===== src/rtl/rr_encoder.sv =====
// Request-vector to registered binary index encoder with a valid/ready output and one-hot grant pulse.
// Define RR_ENCODER_ROUND_ROBIN_EN for round-robin selection; otherwise index 0 has fixed highest priority.
module rr_encoder #(
    parameter  int unsigned INPUTS   = 8,
    localparam int unsigned IDX_BITS = $clog2(INPUTS)
) (
    input  logic                clk,
    input  logic                reset,
    input  logic [INPUTS-1:0]   req,
    output logic [IDX_BITS-1:0] out_idx,
    output logic                out_valid,
    input  logic                out_ready,
    output logic [INPUTS-1:0]   gnt,
    output logic [IDX_BITS-1:0] ptr
);

    typedef enum logic {
        EMPTY = 1'b0,
        HOLD  = 1'b1
    } state_t;

    state_t                state_q, state_d;
    logic [IDX_BITS-1:0]   idx_q, idx_d;
    logic [IDX_BITS-1:0]   ptr_q, ptr_d;

    logic                  hs_c;
    logic [INPUTS-1:0]     gnt_c;
    logic [INPUTS-1:0]     eff_c;
    logic                  sel_hit_c;
    logic [IDX_BITS-1:0]   sel_idx_c;
    logic [IDX_BITS-1:0]   ptr_next_c;
    int unsigned           cand_c;

    // Handshake and grant pulse; the just-granted requester is masked from the search.
    assign hs_c  = (state_q == HOLD) && out_ready;
    assign gnt_c = (hs_c && !reset) ? (INPUTS'(1) << idx_q) : '0;
    assign eff_c = req & ~gnt_c;

    assign ptr_next_c = (idx_q == IDX_BITS'(INPUTS - 1)) ? '0 : idx_q + IDX_BITS'(1);

    // Pick the first set bit of eff_c, scanning from ptr (round-robin) or from 0 (fixed).
    always_comb begin
        sel_hit_c = 1'b0;
        sel_idx_c = '0;
        cand_c    = 0;
        for (int unsigned i = 0; i < INPUTS; i++) begin
`ifdef RR_ENCODER_ROUND_ROBIN_EN
            cand_c = 32'(ptr_q) + i;
            if (cand_c >= INPUTS) begin
                cand_c = cand_c - INPUTS;
            end
`else
            cand_c = i;
`endif
            if (!sel_hit_c && eff_c[IDX_BITS'(cand_c)]) begin
                sel_hit_c = 1'b1;
                sel_idx_c = IDX_BITS'(cand_c);
            end
        end
    end

    // Next-state logic: load when empty, hold under backpressure, reload back-to-back on handshake.
    always_comb begin
        state_d = state_q;
        idx_d   = idx_q;
        ptr_d   = ptr_q;
        case (state_q)
            EMPTY: begin
                if (sel_hit_c) begin
                    idx_d   = sel_idx_c;
                    state_d = HOLD;
                end
            end
            HOLD: begin
                if (hs_c) begin
                    ptr_d = ptr_next_c;
                    if (sel_hit_c) begin
                        idx_d = sel_idx_c;
                    end else begin
                        state_d = EMPTY;
                    end
                end
            end
            default: state_d = EMPTY;
        endcase
    end

    always_ff @(posedge clk) begin
        if (reset) begin
            state_q <= EMPTY;
            idx_q   <= '0;
            ptr_q   <= '0;
        end else begin
            state_q <= state_d;
            idx_q   <= idx_d;
            ptr_q   <= ptr_d;
        end
    end

    assign out_idx   = idx_q;
    assign out_valid = (state_q == HOLD);
    assign ptr       = ptr_q;
    assign gnt       = gnt_c;

endmodule


===== config.mk =====
export PLATFORM = ihp-sg13g2
export DESIGN_NAME = rr_encoder
export DESIGN_NICKNAME = d
export VERILOG_FILES = /design/src/rtl/rr_encoder.sv
export SDC_FILE = /design/constraint.sdc
export NUM_CORES = 1
export LEC_CHECK = 0
export BUFFER_PORTS_ARGS = -buffer_cell sg13g2_buf_2
export CAP_MARGIN = 30
export CORE_AREA = 20 20 83 86
export CTS_BUF_LIST = sg13g2_buf_16
export CTS_CLUSTER_DIAMETER = 60
export DETAILED_ROUTE_END_ITERATION = 10
export DIE_AREA = 0 0 103 106
export GPL_TIMING_DRIVEN = 0
export PLACE_DENSITY = 0.51
export REMOVE_ABC_BUFFERS = 1
export SYNTH_ARGS = -nofsm -noshare
export SYNTH_HDL_FRONTEND = slang
export SYNTH_SLANG_ARGS = --single-unit

===== constraint.sdc =====
create_clock -name clk -period 1.6 [get_ports clk]
set_input_delay 0.08 -clock clk [delete_from_list [all_inputs] [get_ports clk]]
set_output_delay 0.08 -clock clk [all_outputs]
set_load 0.01 [all_outputs]

Word level (Yosys, flattened, before mapping) --
Index checks and enable logic that the tools add are counted. W data, S select, Z words.
Cells by class: $add $sub $neg 1, $mul 0, divide/modulo/power cells 0, order comparisons 0, equal/unequal tests 2, shifts and indexed selects 1, mux-type cells 23, bitwise operators 3, reductions and logical operators 18
Operator list (number):
- $mux W3 | 8
- $mux W1 | 11
- $logic_and A1 B1 Y1 | 9
- $and A8 B8 Y8 | 1
- $logic_not A1 Y1 | 8
- $mux W8 | 1
- $not A8 Y8 | 1
- $shl A1 B3 Y8 const A | 1
- $pmux W3 S2 | 1
- $add A3 B1 Y3 const B | 1
- $eq A3 B3 Y1 const B | 1
- $mux W2 | 1
- $ne A2 B1 Y1 const B | 1
- $pmux W1 S2 | 1
- $reduce_and A2 Y1 | 1
- $not A1 Y1 | 1
Word-level totals: bits in registers 7, bits in latches 0, RAM bits 0, ROM bits 0, input port bits 11, output and inout bits 15, logic and storage cells 51, memories kept 0

Logic depth before layout (Yosys ltp) --
Gate-level depths: netlist of run 1.
depth in word-level cells 30, gate-level depth with buffers 7, gate-level depth less buffers 6

Worst setup path before layout of run 1 --
No wires, ideal clock.
kind register to register, start point register idx_q[2] (netlist: out_idx[2]), end point register idx_q[0] (netlist: out_idx[0]), library setup time 0.138 ns, data arrival time 1.078 ns, data required time 1.462 ns, path slack 0.383 ns, cell stages (with the launch flop) 7, path buffers 0, clock period less this slack 1.217 ns, path through dfrbpq_1 -> inv_1 -> nor4_2 -> a21o_1 -> and3_1 -> nor3_1 -> a221oi_1
Between the ends: elaborated cells on any way between the ends 36, classes of those cells 1 x shift; 19 x mux; 2 x bitwise; 14 x reduce/logical
RTL lines:
- from (decl) | line 23 | logic [IDX_BITS-1:0] idx_q, idx_d;
- from (signal assigned) | line 95 | idx_q <= idx_d;
- $shl A1 B3 Y8 * | line 36 | assign gnt_c = (hs_c && !reset) ? (INPUTS'(1) << idx_q) : '0;
- $mux W8 * | line 36
- named net gnt[4] | line 13 | output logic [INPUTS-1:0] gnt,
- $not A8 Y8 * | line 37 | assign eff_c = req & ~gnt_c;
- $and A8 B8 Y8 * | line 37
- $logic_and A1 B1 Y1 * | line 55 | if (!sel_hit_c && eff_c[IDX_BITS'(cand_c)]) begin
- $mux W1 | line 55
- $logic_not A1 Y1 | line 55
- [3 not listed]
- $logic_and A1 B1 Y1 | line 55
- $mux W1 | line 55
- $logic_not A1 Y1 | line 55
- $logic_and A1 B1 Y1 | line 55
- $mux W3 / $mux W1 (equally long branches) | line 55
- $mux W3 * | line 69, 77
- $mux W3 | line 75 | if (hs_c) begin
- $pmux W3 S2 * | line 67 | case (state_q)
Mark *: on every way through the listed nets, which the timed path passes. The rest lies on a longest branch. The select of a mux whose other input is x is not followed. A chain may end at the register's enable or synchronous reset.

Final worst setup path of run 1 --
start point register state_q (netlist: out_valid), end point register idx_q[0] (netlist: out_idx[0])
Between the ends: word-level cells in the longest chain between the ends 30, elaborated cells on any way between the ends 39, classes of those cells 1 x eq/ne; 19 x mux; 3 x bitwise; 16 x reduce/logical
RTL lines:
- from (decl) | line 22 | state_t state_q, state_d;
- from (signal assigned) | line 94 | state_q <= state_d;
- $logic_and A1 B1 Y1 | line 35 | assign hs_c = (state_q == HOLD) && out_ready;
- $logic_and A1 B1 Y1 | line 36
- $mux W8 | line 36
- $not A8 Y8 | line 37
- $and A8 B8 Y8 | line 37
- $mux W1 | line 55
- $logic_not A1 Y1 | line 55
- $logic_and A1 B1 Y1 | line 55
- [14 not listed]
- $logic_and A1 B1 Y1 | line 55
- $mux W1 | line 55
- $logic_not A1 Y1 | line 55
- $logic_and A1 B1 Y1 | line 55
- $mux W3 / $mux W1 (equally long branches) | line 55
- $mux W3 | line 69, 77
- $mux W3 | line 75
- $pmux W3 S2 | line 67
Several ways; a longest one is shown, not always the timed one. The select of a mux whose other input is x is not followed.

==> results.txt, run 1 <==
- The run finished with clean final reports.
* Core Rows: 16
* Routed vias/inst: 5.78
- IO Port Bufs: 25
* Final Wtd Congestion: between 0.5 and 0.6
- For this run, the top clock speed supported by timing is 0.687 GHz.
* Setup violations, final: 0
- During I/O placement, the number of pins put on the boundary was 26.
- Initial core utilization: 32.5%
- CTS tree: built
- IR analysis of the VDD net gives a maximum drop of 0.00342 V.
- Clock slew seen by the registers of the worst setup and hold paths: roughly 0.02 ns
* Max stage delay cell, worst path: dfrbpq_1
- STA classifies the critical path startpoint as a flop.
* Post-synthesis cell type with the largest combined area: dfrbpq_1
* Ordered list of cells on the worst path: nand3b_1, buf_1, buf_1, nor4_1, or3_1, and3_1, nor3_1, a221oi_1
* Buffer levels on the longest clock path: 2
* Full die area: 10,900 um^2
* Placeable core region: between 3000 and 4000 um^2
- Category of the most critical setup path: reg -> reg
* Launch point of the critical path: out_valid
- Iteration-0 DRC Markers: 60
- Die boundary height: 106 um
- Tcrit/Tclk final: about 91%
- Instance count of the mapped netlist: between 90 and 100
- Number of nets in the finished design: 148
- Leaving out fill and tap cells, the most frequent cell in the layout is buf_2.
* Pins over their fanout limit: 0
* Iteration count of the initial detailed-routing pass: 4
* Vias in the first global route: 814
- The clock reaches the later pin of the worst-skew pair after around 0.12 ns.
- The count of nets left with antenna violations once routing finished came out at 0.
- Total via count in the routed design: around 800
- Time the final worst path needs with I/O delays and setup: roughly 1.5 ns
* Total CTS buffers: 3
* Max Cap Violations: 0
* Count of yosys warnings during synthesis: 1
- The number of antenna violations at the first check in global routing came to 0.
- The count of pins over their slew limit was 0.
* Post-route DRC violation count: 0
- The worst hold path belongs to the class in -> reg.
- After detailed routing, the average wire length per cell comes to 23.6 um.
- Counting flops and latches in the post-synthesis netlist gives 7.
* Power density over cell area: 421 nW/um^2
- For the pin with the worst max-slew slack, the measured transition is 0.222 ns.
- The number of hold-slack violations in the final timing report is 0.
- Cells resized by post-CTS repair: 0
- Netlist cell types: 26
- Once detailed placement completed, the half-perimeter wirelength came to about 2600 um.
- Slowest Stage Delay on Critical Path: 0.21 ns
* Most frequent cell on the critical path: buf_1
- Top cells by area, synth: dfrbpq_1, nor2_1, a21oi_1
- Mean instance size in the synthesized netlist: 12.5 um^2
- CP bufs+invs: 2
- The cell area that synthesis handed to floorplanning was 1230 um^2.
- Proportion of synthesized chip area in sequential cells: between 20 and 30%
- Arrival time reported for the critical path endpoint: 1.43 ns
- Static leakage: between 100 and 150 nW
- Pin count of the biggest net entering global routing: 9
* Headroom to the max-slew limit: approximately 91%
- Number of well taps: 0
- Core occupancy in the finished layout: 43.6%
* Hold slack final: 0.145 ns
- In this run the most critical hold path is launched from reset.
- Total Routed Length: 3210 um
- Measured along the x axis, the die boundary spans 103 um.
- The first global-routing pass estimated 5160 um of wire.
- Broken down by cell family, the worst path's largest delay share belongs to simple AND/OR/NAND/NOR gates.
- Fill cells in the final layout number approximately 260.
* Antenna cell count: 0
* H-Tree Depth: 1
- Top-area cell type share of the netlist area: between 20% and 30%
* Root buffer cell: buf_16
- Along the worst path, the maximum fanout reaches 8.
- The clock arrives with 0.000291 ns of skew.
- In the layout the commonest cells are buf_2, nor2_1, inv_1.
* Type of element capturing the critical path: flop
- Sinks on the clock net: 7
- At the worst endpoint, the required time is 1.57 ns.
- FF-to-FF Start: out_valid
* Total gr overflow: 0
- Fraction of final layout cells with drive strength greater than 1: 22.8%
- GRT Overall Usage: 4.33%
- P&R area growth vs syn: 34.2%
power breakdown:
part / switching, mW / internal, mW
Sequential: 0.00503 / 0.249
Clock: 0.0688 / 0.274
Combinational: 0.0544 / 0.0412
per-layer routing:
metal / vias up / global-route usage, % / wire (um)
Metal5: - / 0 / 0
Metal1: 416 / - / -
Metal2: 354 / 11.1 / 1690
Metal3: 16 / 6.88 / 1450
Metal4: 0 / 0 / 66
cell usage after synthesis:
cell,instances
dfrbpq_1,7
nand2_1,5
a22oi_1,3
nand3b_1,1
xnor2_1,1
buf_4,2
or3_1,1
or2_2,2
inv_1,9
or2_1,3
or4_1,4
nor2_1,13
mux2_1,3
a21o_1,1
o21ai_1,7
nor4_1,2
buf_1,1
a21oi_1,8
nor2b_1,4
tiehi,1
nand2b_1,7
nor3_1,5
and2_1,2
a221oi_1,4
nor4_2,1
and3_1,1
per-stage QoR:
| step | setup slack (ns) | power, mW | cell area (um^2) | TNS [ns] | cells |
|---|---|---|---|---|---|
| floorplan | 0.233 | 0.310 | 1230 | 0 | 101 |
| global placement | -0.0126 | 0.347 | 1460 | -0.0126 | 126 |
| detailed placement | 0.133 | 0.351 | 1500 | 0 | 131 |
| CTS | 0.125 | 0.698 | 1640 | 0 | 135 |
| global route | -0.0338 | 0.717 | 1650 | -0.0338 | 136 |
| finish | 0.145 | 0.692 | 1650 | 0 | 136 |
path summary, 6_finish.rpt:
path,to,slack (ns),cells after the start
worst min-delay path,ptr[0],0.14,2
worst max-delay path,out_idx[0],0.14,8
worst max register to register,out_idx[0],0.14,8
worst min register to register,ptr[0],0.30,2
what timing repair did:
| action | CTS | global route |
|---|---|---|
| hold buffers | 0 | 0 |
| setup buffers | 0 | 1 |
| setup endpoints to repair | 0 | 1 |
logic make-up (layout without fill, tap and decap cells):
group           after synthesis  count (layout)  synth area share (%)
other cells                   1               7                 0.592
xor+xnor                      1               1                  1.18
flops                         7               7                  28.0
mux                           3               3                  4.44
buf+inv                      12              44                  6.95
simple gates                 51              51                  39.4
compound gates               23              23                  19.5
flip-flops by register name (all words and copies together) (netlist names):
register / cells
out_idx: 3
out_valid: 1
ptr: 3
layout make-up:
| type | instances | area (um^2) | area share [%] |
|---|---|---|---|
| clock buffers | 3 | 136 | 8.27 |
| clock inverters | 1 | 5.44 | 0.331 |
| inverters | 9 | 49.0 | 2.98 |
| multi-input cells | 78 | 791 | 48.1 |
| flip-flops and latches | 7 | 343 | 20.8 |
| tie cells | 7 | 50.8 | 3.09 |
| repair buffers | 31 | 270 | 16.4 |
No activity file was read; power rests on OpenSTA's default activity.
==> run 2, diff against run 1 <==
clock period = 1.83 ns   (was 1.6 ns; I/O delays follow)
==> run 2 against run 1 <==
Largest cell class unchanged. Non-clock buffer count down 1. Clock-buffer cell count unchanged. Register-to-register slack better by 0.22 ns. Sequential power down 13%. Critical path depth unchanged. Critical path type unchanged. Power down 13%. First-iteration DRC count down 12%. Sequential cell count unchanged. Setup slack better by 0.22 ns. Sequential share of layout area up 0.092 points.
==> results.txt, run 2 (synthesis gave the netlist of run 1 again) <==
* Headroom to the max-slew limit: 91.1% (about the same)
* Most crowded layer after global routing: Metal2 (unchanged)
- Run status: finished, final reports clean (unchanged).
- Iteration-0 DRC Markers: 53 (was 60)
* Unrepaired setup endpoints after global routing: no
- The worst min-delay path class is in -> reg (unchanged).
* Peak clock frequency supported by timing: 0.682 GHz (was 0.687 GHz)
- Core Rows: 16 (unchanged)
- The hold path startpoint is reset (unchanged).
- Clock slew seen by the registers of the worst setup and hold paths: 0.02 ns (about the same)
- The number of antenna violations at the first check in global routing came to 0 (unchanged).
- The H-tree depth was 1 (unchanged).
- Total via count in the routed design: 774 (was 786)
- Total negative slack: 0 ns (unchanged)
* Pins over their fanout limit: 0 (unchanged)
- The data required time of the worst path came to 1.80 ns (was 1.57 ns).
- The Metal2 demand-to-capacity share in global routing came to 11.1% (unchanged).
- Critical Path Source Type: flop (unchanged)
- Time the final worst path needs with I/O delays and setup: 1.47 ns (was 1.46 ns)
* Post-placement worst setup slack: 0.358 ns (was 0.133 ns)
* Die boundary height: 106 um (unchanged)
* Die extent in x: 103 um (unchanged)
- The final net count is 147 (was 148).
- Sinks on the clock net: 7 (unchanged)
- The maximum number of pins on one net before global-route repair was 9 (unchanged).
* Max Cap Violations: 0 (unchanged)
* Commonest cells after routing, fill and taps aside: buf_2, nor2_1, inv_1 (unchanged)
- The DRC violation count after routing was 0 (unchanged).
- Fin. Hold Viols: 0 (unchanged)
- Static leakage: 139 nW (about the same)
* Hold slack final: 0.156 ns (was 0.145 ns)
* Final Wtd Congestion: 0.501 (unchanged)
- The clock buffer count from CTS was 3 (unchanged).
* P&R area growth vs syn: 33.6% (was 34.2%)
* Full die area: 10,900 um^2 (unchanged)
* CTS tree: built (unchanged)
- Pins over their slew limit: 0 (unchanged)
- Worst clock skew on the final layout: 0.000104 ns (was 0.000291 ns)
- GRT Overall Usage: 4.33% (unchanged)
* Buffer levels on the longest clock path: 2 (unchanged)
- Most common library cell in the layout ignoring fill and taps: buf_2 (unchanged)
- The via count of the first global-routing pass is 814 (unchanged).
* Power density over cell area: 369 nW/um^2 (was 421 nW/um^2)
* FF-to-FF Start: out_valid (unchanged)
* Worst Hold Endpoint: ptr[0] (unchanged)
- Metal4 Track Usage GR: 0% (unchanged)
* Setup violations, final: 0 (unchanged)
- Ordered list of cells on the worst path: nand3b_1, buf_1, buf_1, nor4_2, a21o_1, and3_1, nor3_1, a221oi_1 (was nand3b_1, buf_1, buf_1, nor4_1, or3_1, and3_1, nor3_1, a221oi_1)
- The residual overflow from global routing was 0 (unchanged).
- The count of buffer and inverter cells on the critical path came to 2 (unchanged).
- Count of non-filler cells in the finished layout: 135 (was 136)
- The highest cell delay on the worst timing path came to 0.21 ns (about the same).
- The area inside the core boundary is 3770 um^2 (unchanged).
- The actual slew at the worst max-slew pin was 0.223 ns (was 0.222 ns).
- Iteration count of the initial detailed-routing pass: 4 (unchanged)
- The count of fill cells added during filler insertion is 255 (unchanged).
* Number of buffers inserted to repair setup after CTS: 0 (unchanged)
- The worst path arrival time came to 1.44 ns (was 1.43 ns).
* DP HPWL: 2630 um (unchanged)
* Total Routed Length: 3150 um (was 3210 um)
* Cells on worst reg2reg path: 8 (unchanged)
- The quantity of I/O buffers inserted on ports was 25 (unchanged).
* Routed vias/inst: 5.73 (was 5.78)
- The cell total after placement came to 131 (unchanged).
- Internal reg-to-reg setup slack: 0.36 ns (was 0.14 ns)
* Hold_buf cts: 0 (unchanged)
- The post-cts sizing count is 0 (unchanged).
* Cell count of the worst hold path: 2 (unchanged)
- The largest driver fanout on the critical path is 8 (unchanged).
* Type of element capturing the critical path: flop (unchanged)
- The buffer type at the clock tree root is buf_16 (unchanged).
- Initial core utilization: 32.5% (unchanged)
* Insertion delay to the later sink of the worst-skew pair: 0.12 ns (about the same)
- The inserted tap cell count is 0 (unchanged).
* Post-DR wirelength/cell: 23.3 um (was 23.6 um)
- The share of final-layout standard cells stronger than drive strength 1 came to 23.0% (was 22.8%).
- The most used cell along the critical path is buf_1 (unchanged).
* Category of the most critical setup path: reg -> reg (unchanged)
* Global-route wire length before repair: 5160 um (unchanged)
* Metal3 track demand over resource: 6.88% (unchanged)
- IR Drop Worst-Case VDD: 0.00287 V (was 0.00342 V)
* Max stage delay cell, worst path: dfrbpq_1 (unchanged)
- Final worst-path setup slack: 0.364 ns (was 0.145 ns)
* Capture instance of the worst register-to-register path: out_idx[0] (unchanged)
- Dominant delay contributor by cell family on the critical path: simple AND/OR/NAND/NOR gates (unchanged)
* Antenna cell count: 0 (unchanged)
* Core occupancy in the finished layout: 43.4% (was 43.6%)
* Tcrit/Tclk final: 80.1% (was 91.0%)
- The number of primary I/O pins was 26 (unchanged).
- The count of nets left with antenna violations after detail routing is 0 (unchanged).
-- run 2: changes by cell type in the layout (fill, tap and decap cells not counted), sizes merged --
cell and delta:
buf -1
-- run 2: cell type report --
cell class | instances | area (um^2) | area share [%]
multi-input combinational | 78 | 791 | 48.3
clock inverter | 1 | 5.44 | 0.332
timing repair buffer | 30 | 263 | 16.1
clock buffer | 3 | 136 | 8.31
inverter | 9 | 49.0 | 2.99
sequential | 7 | 343 | 20.9
tie | 7 | 50.8 | 3.10
-- run 2: how the worst max path moves through the flow --
stage / from / endpoint / slack, ns / depth (start not counted)
after floorplan: out_valid / out_idx[0] / 0.46 / 6
after global placement: reset / out_idx[0] / 0.21 / 7
after detailed placement: reset / out_idx[0] / 0.36 / 9
after CTS: out_valid / out_idx[0] / 0.35 / 8
after global routing: out_valid / out_idx[0] / 0.22 / 8
final: out_valid / out_idx[0] / 0.36 / 8
-- run 2: stage by stage --
| stage | area (um^2) | total power, mW |
|---|---|---|
| floorplan | 1230 | 0.271 |
| finish | 1640 | 0.604 |
| CTS | 1640 | 0.610 |
| global route | 1640 | 0.627 |
| detailed placement | 1500 | 0.307 |
| global placement | 1460 | 0.303 |
-- run 2: routing by layer --
metal	vias up	share of wire, %	routed length [um]
Metal3	14	46	1450
Metal4	0	2.7	84
Metal5	-	0	0
Metal1	414	-	-
Metal2	346	51	1620
-- run 2: where the power goes --
part / total, mW / switching, mW / internal (mW)
Sequential: 0.222 / 0.00443 / 0.218
Clock: 0.299 / 0.0597 / 0.240
Combinational: 0.0831 / 0.0471 / 0.0360
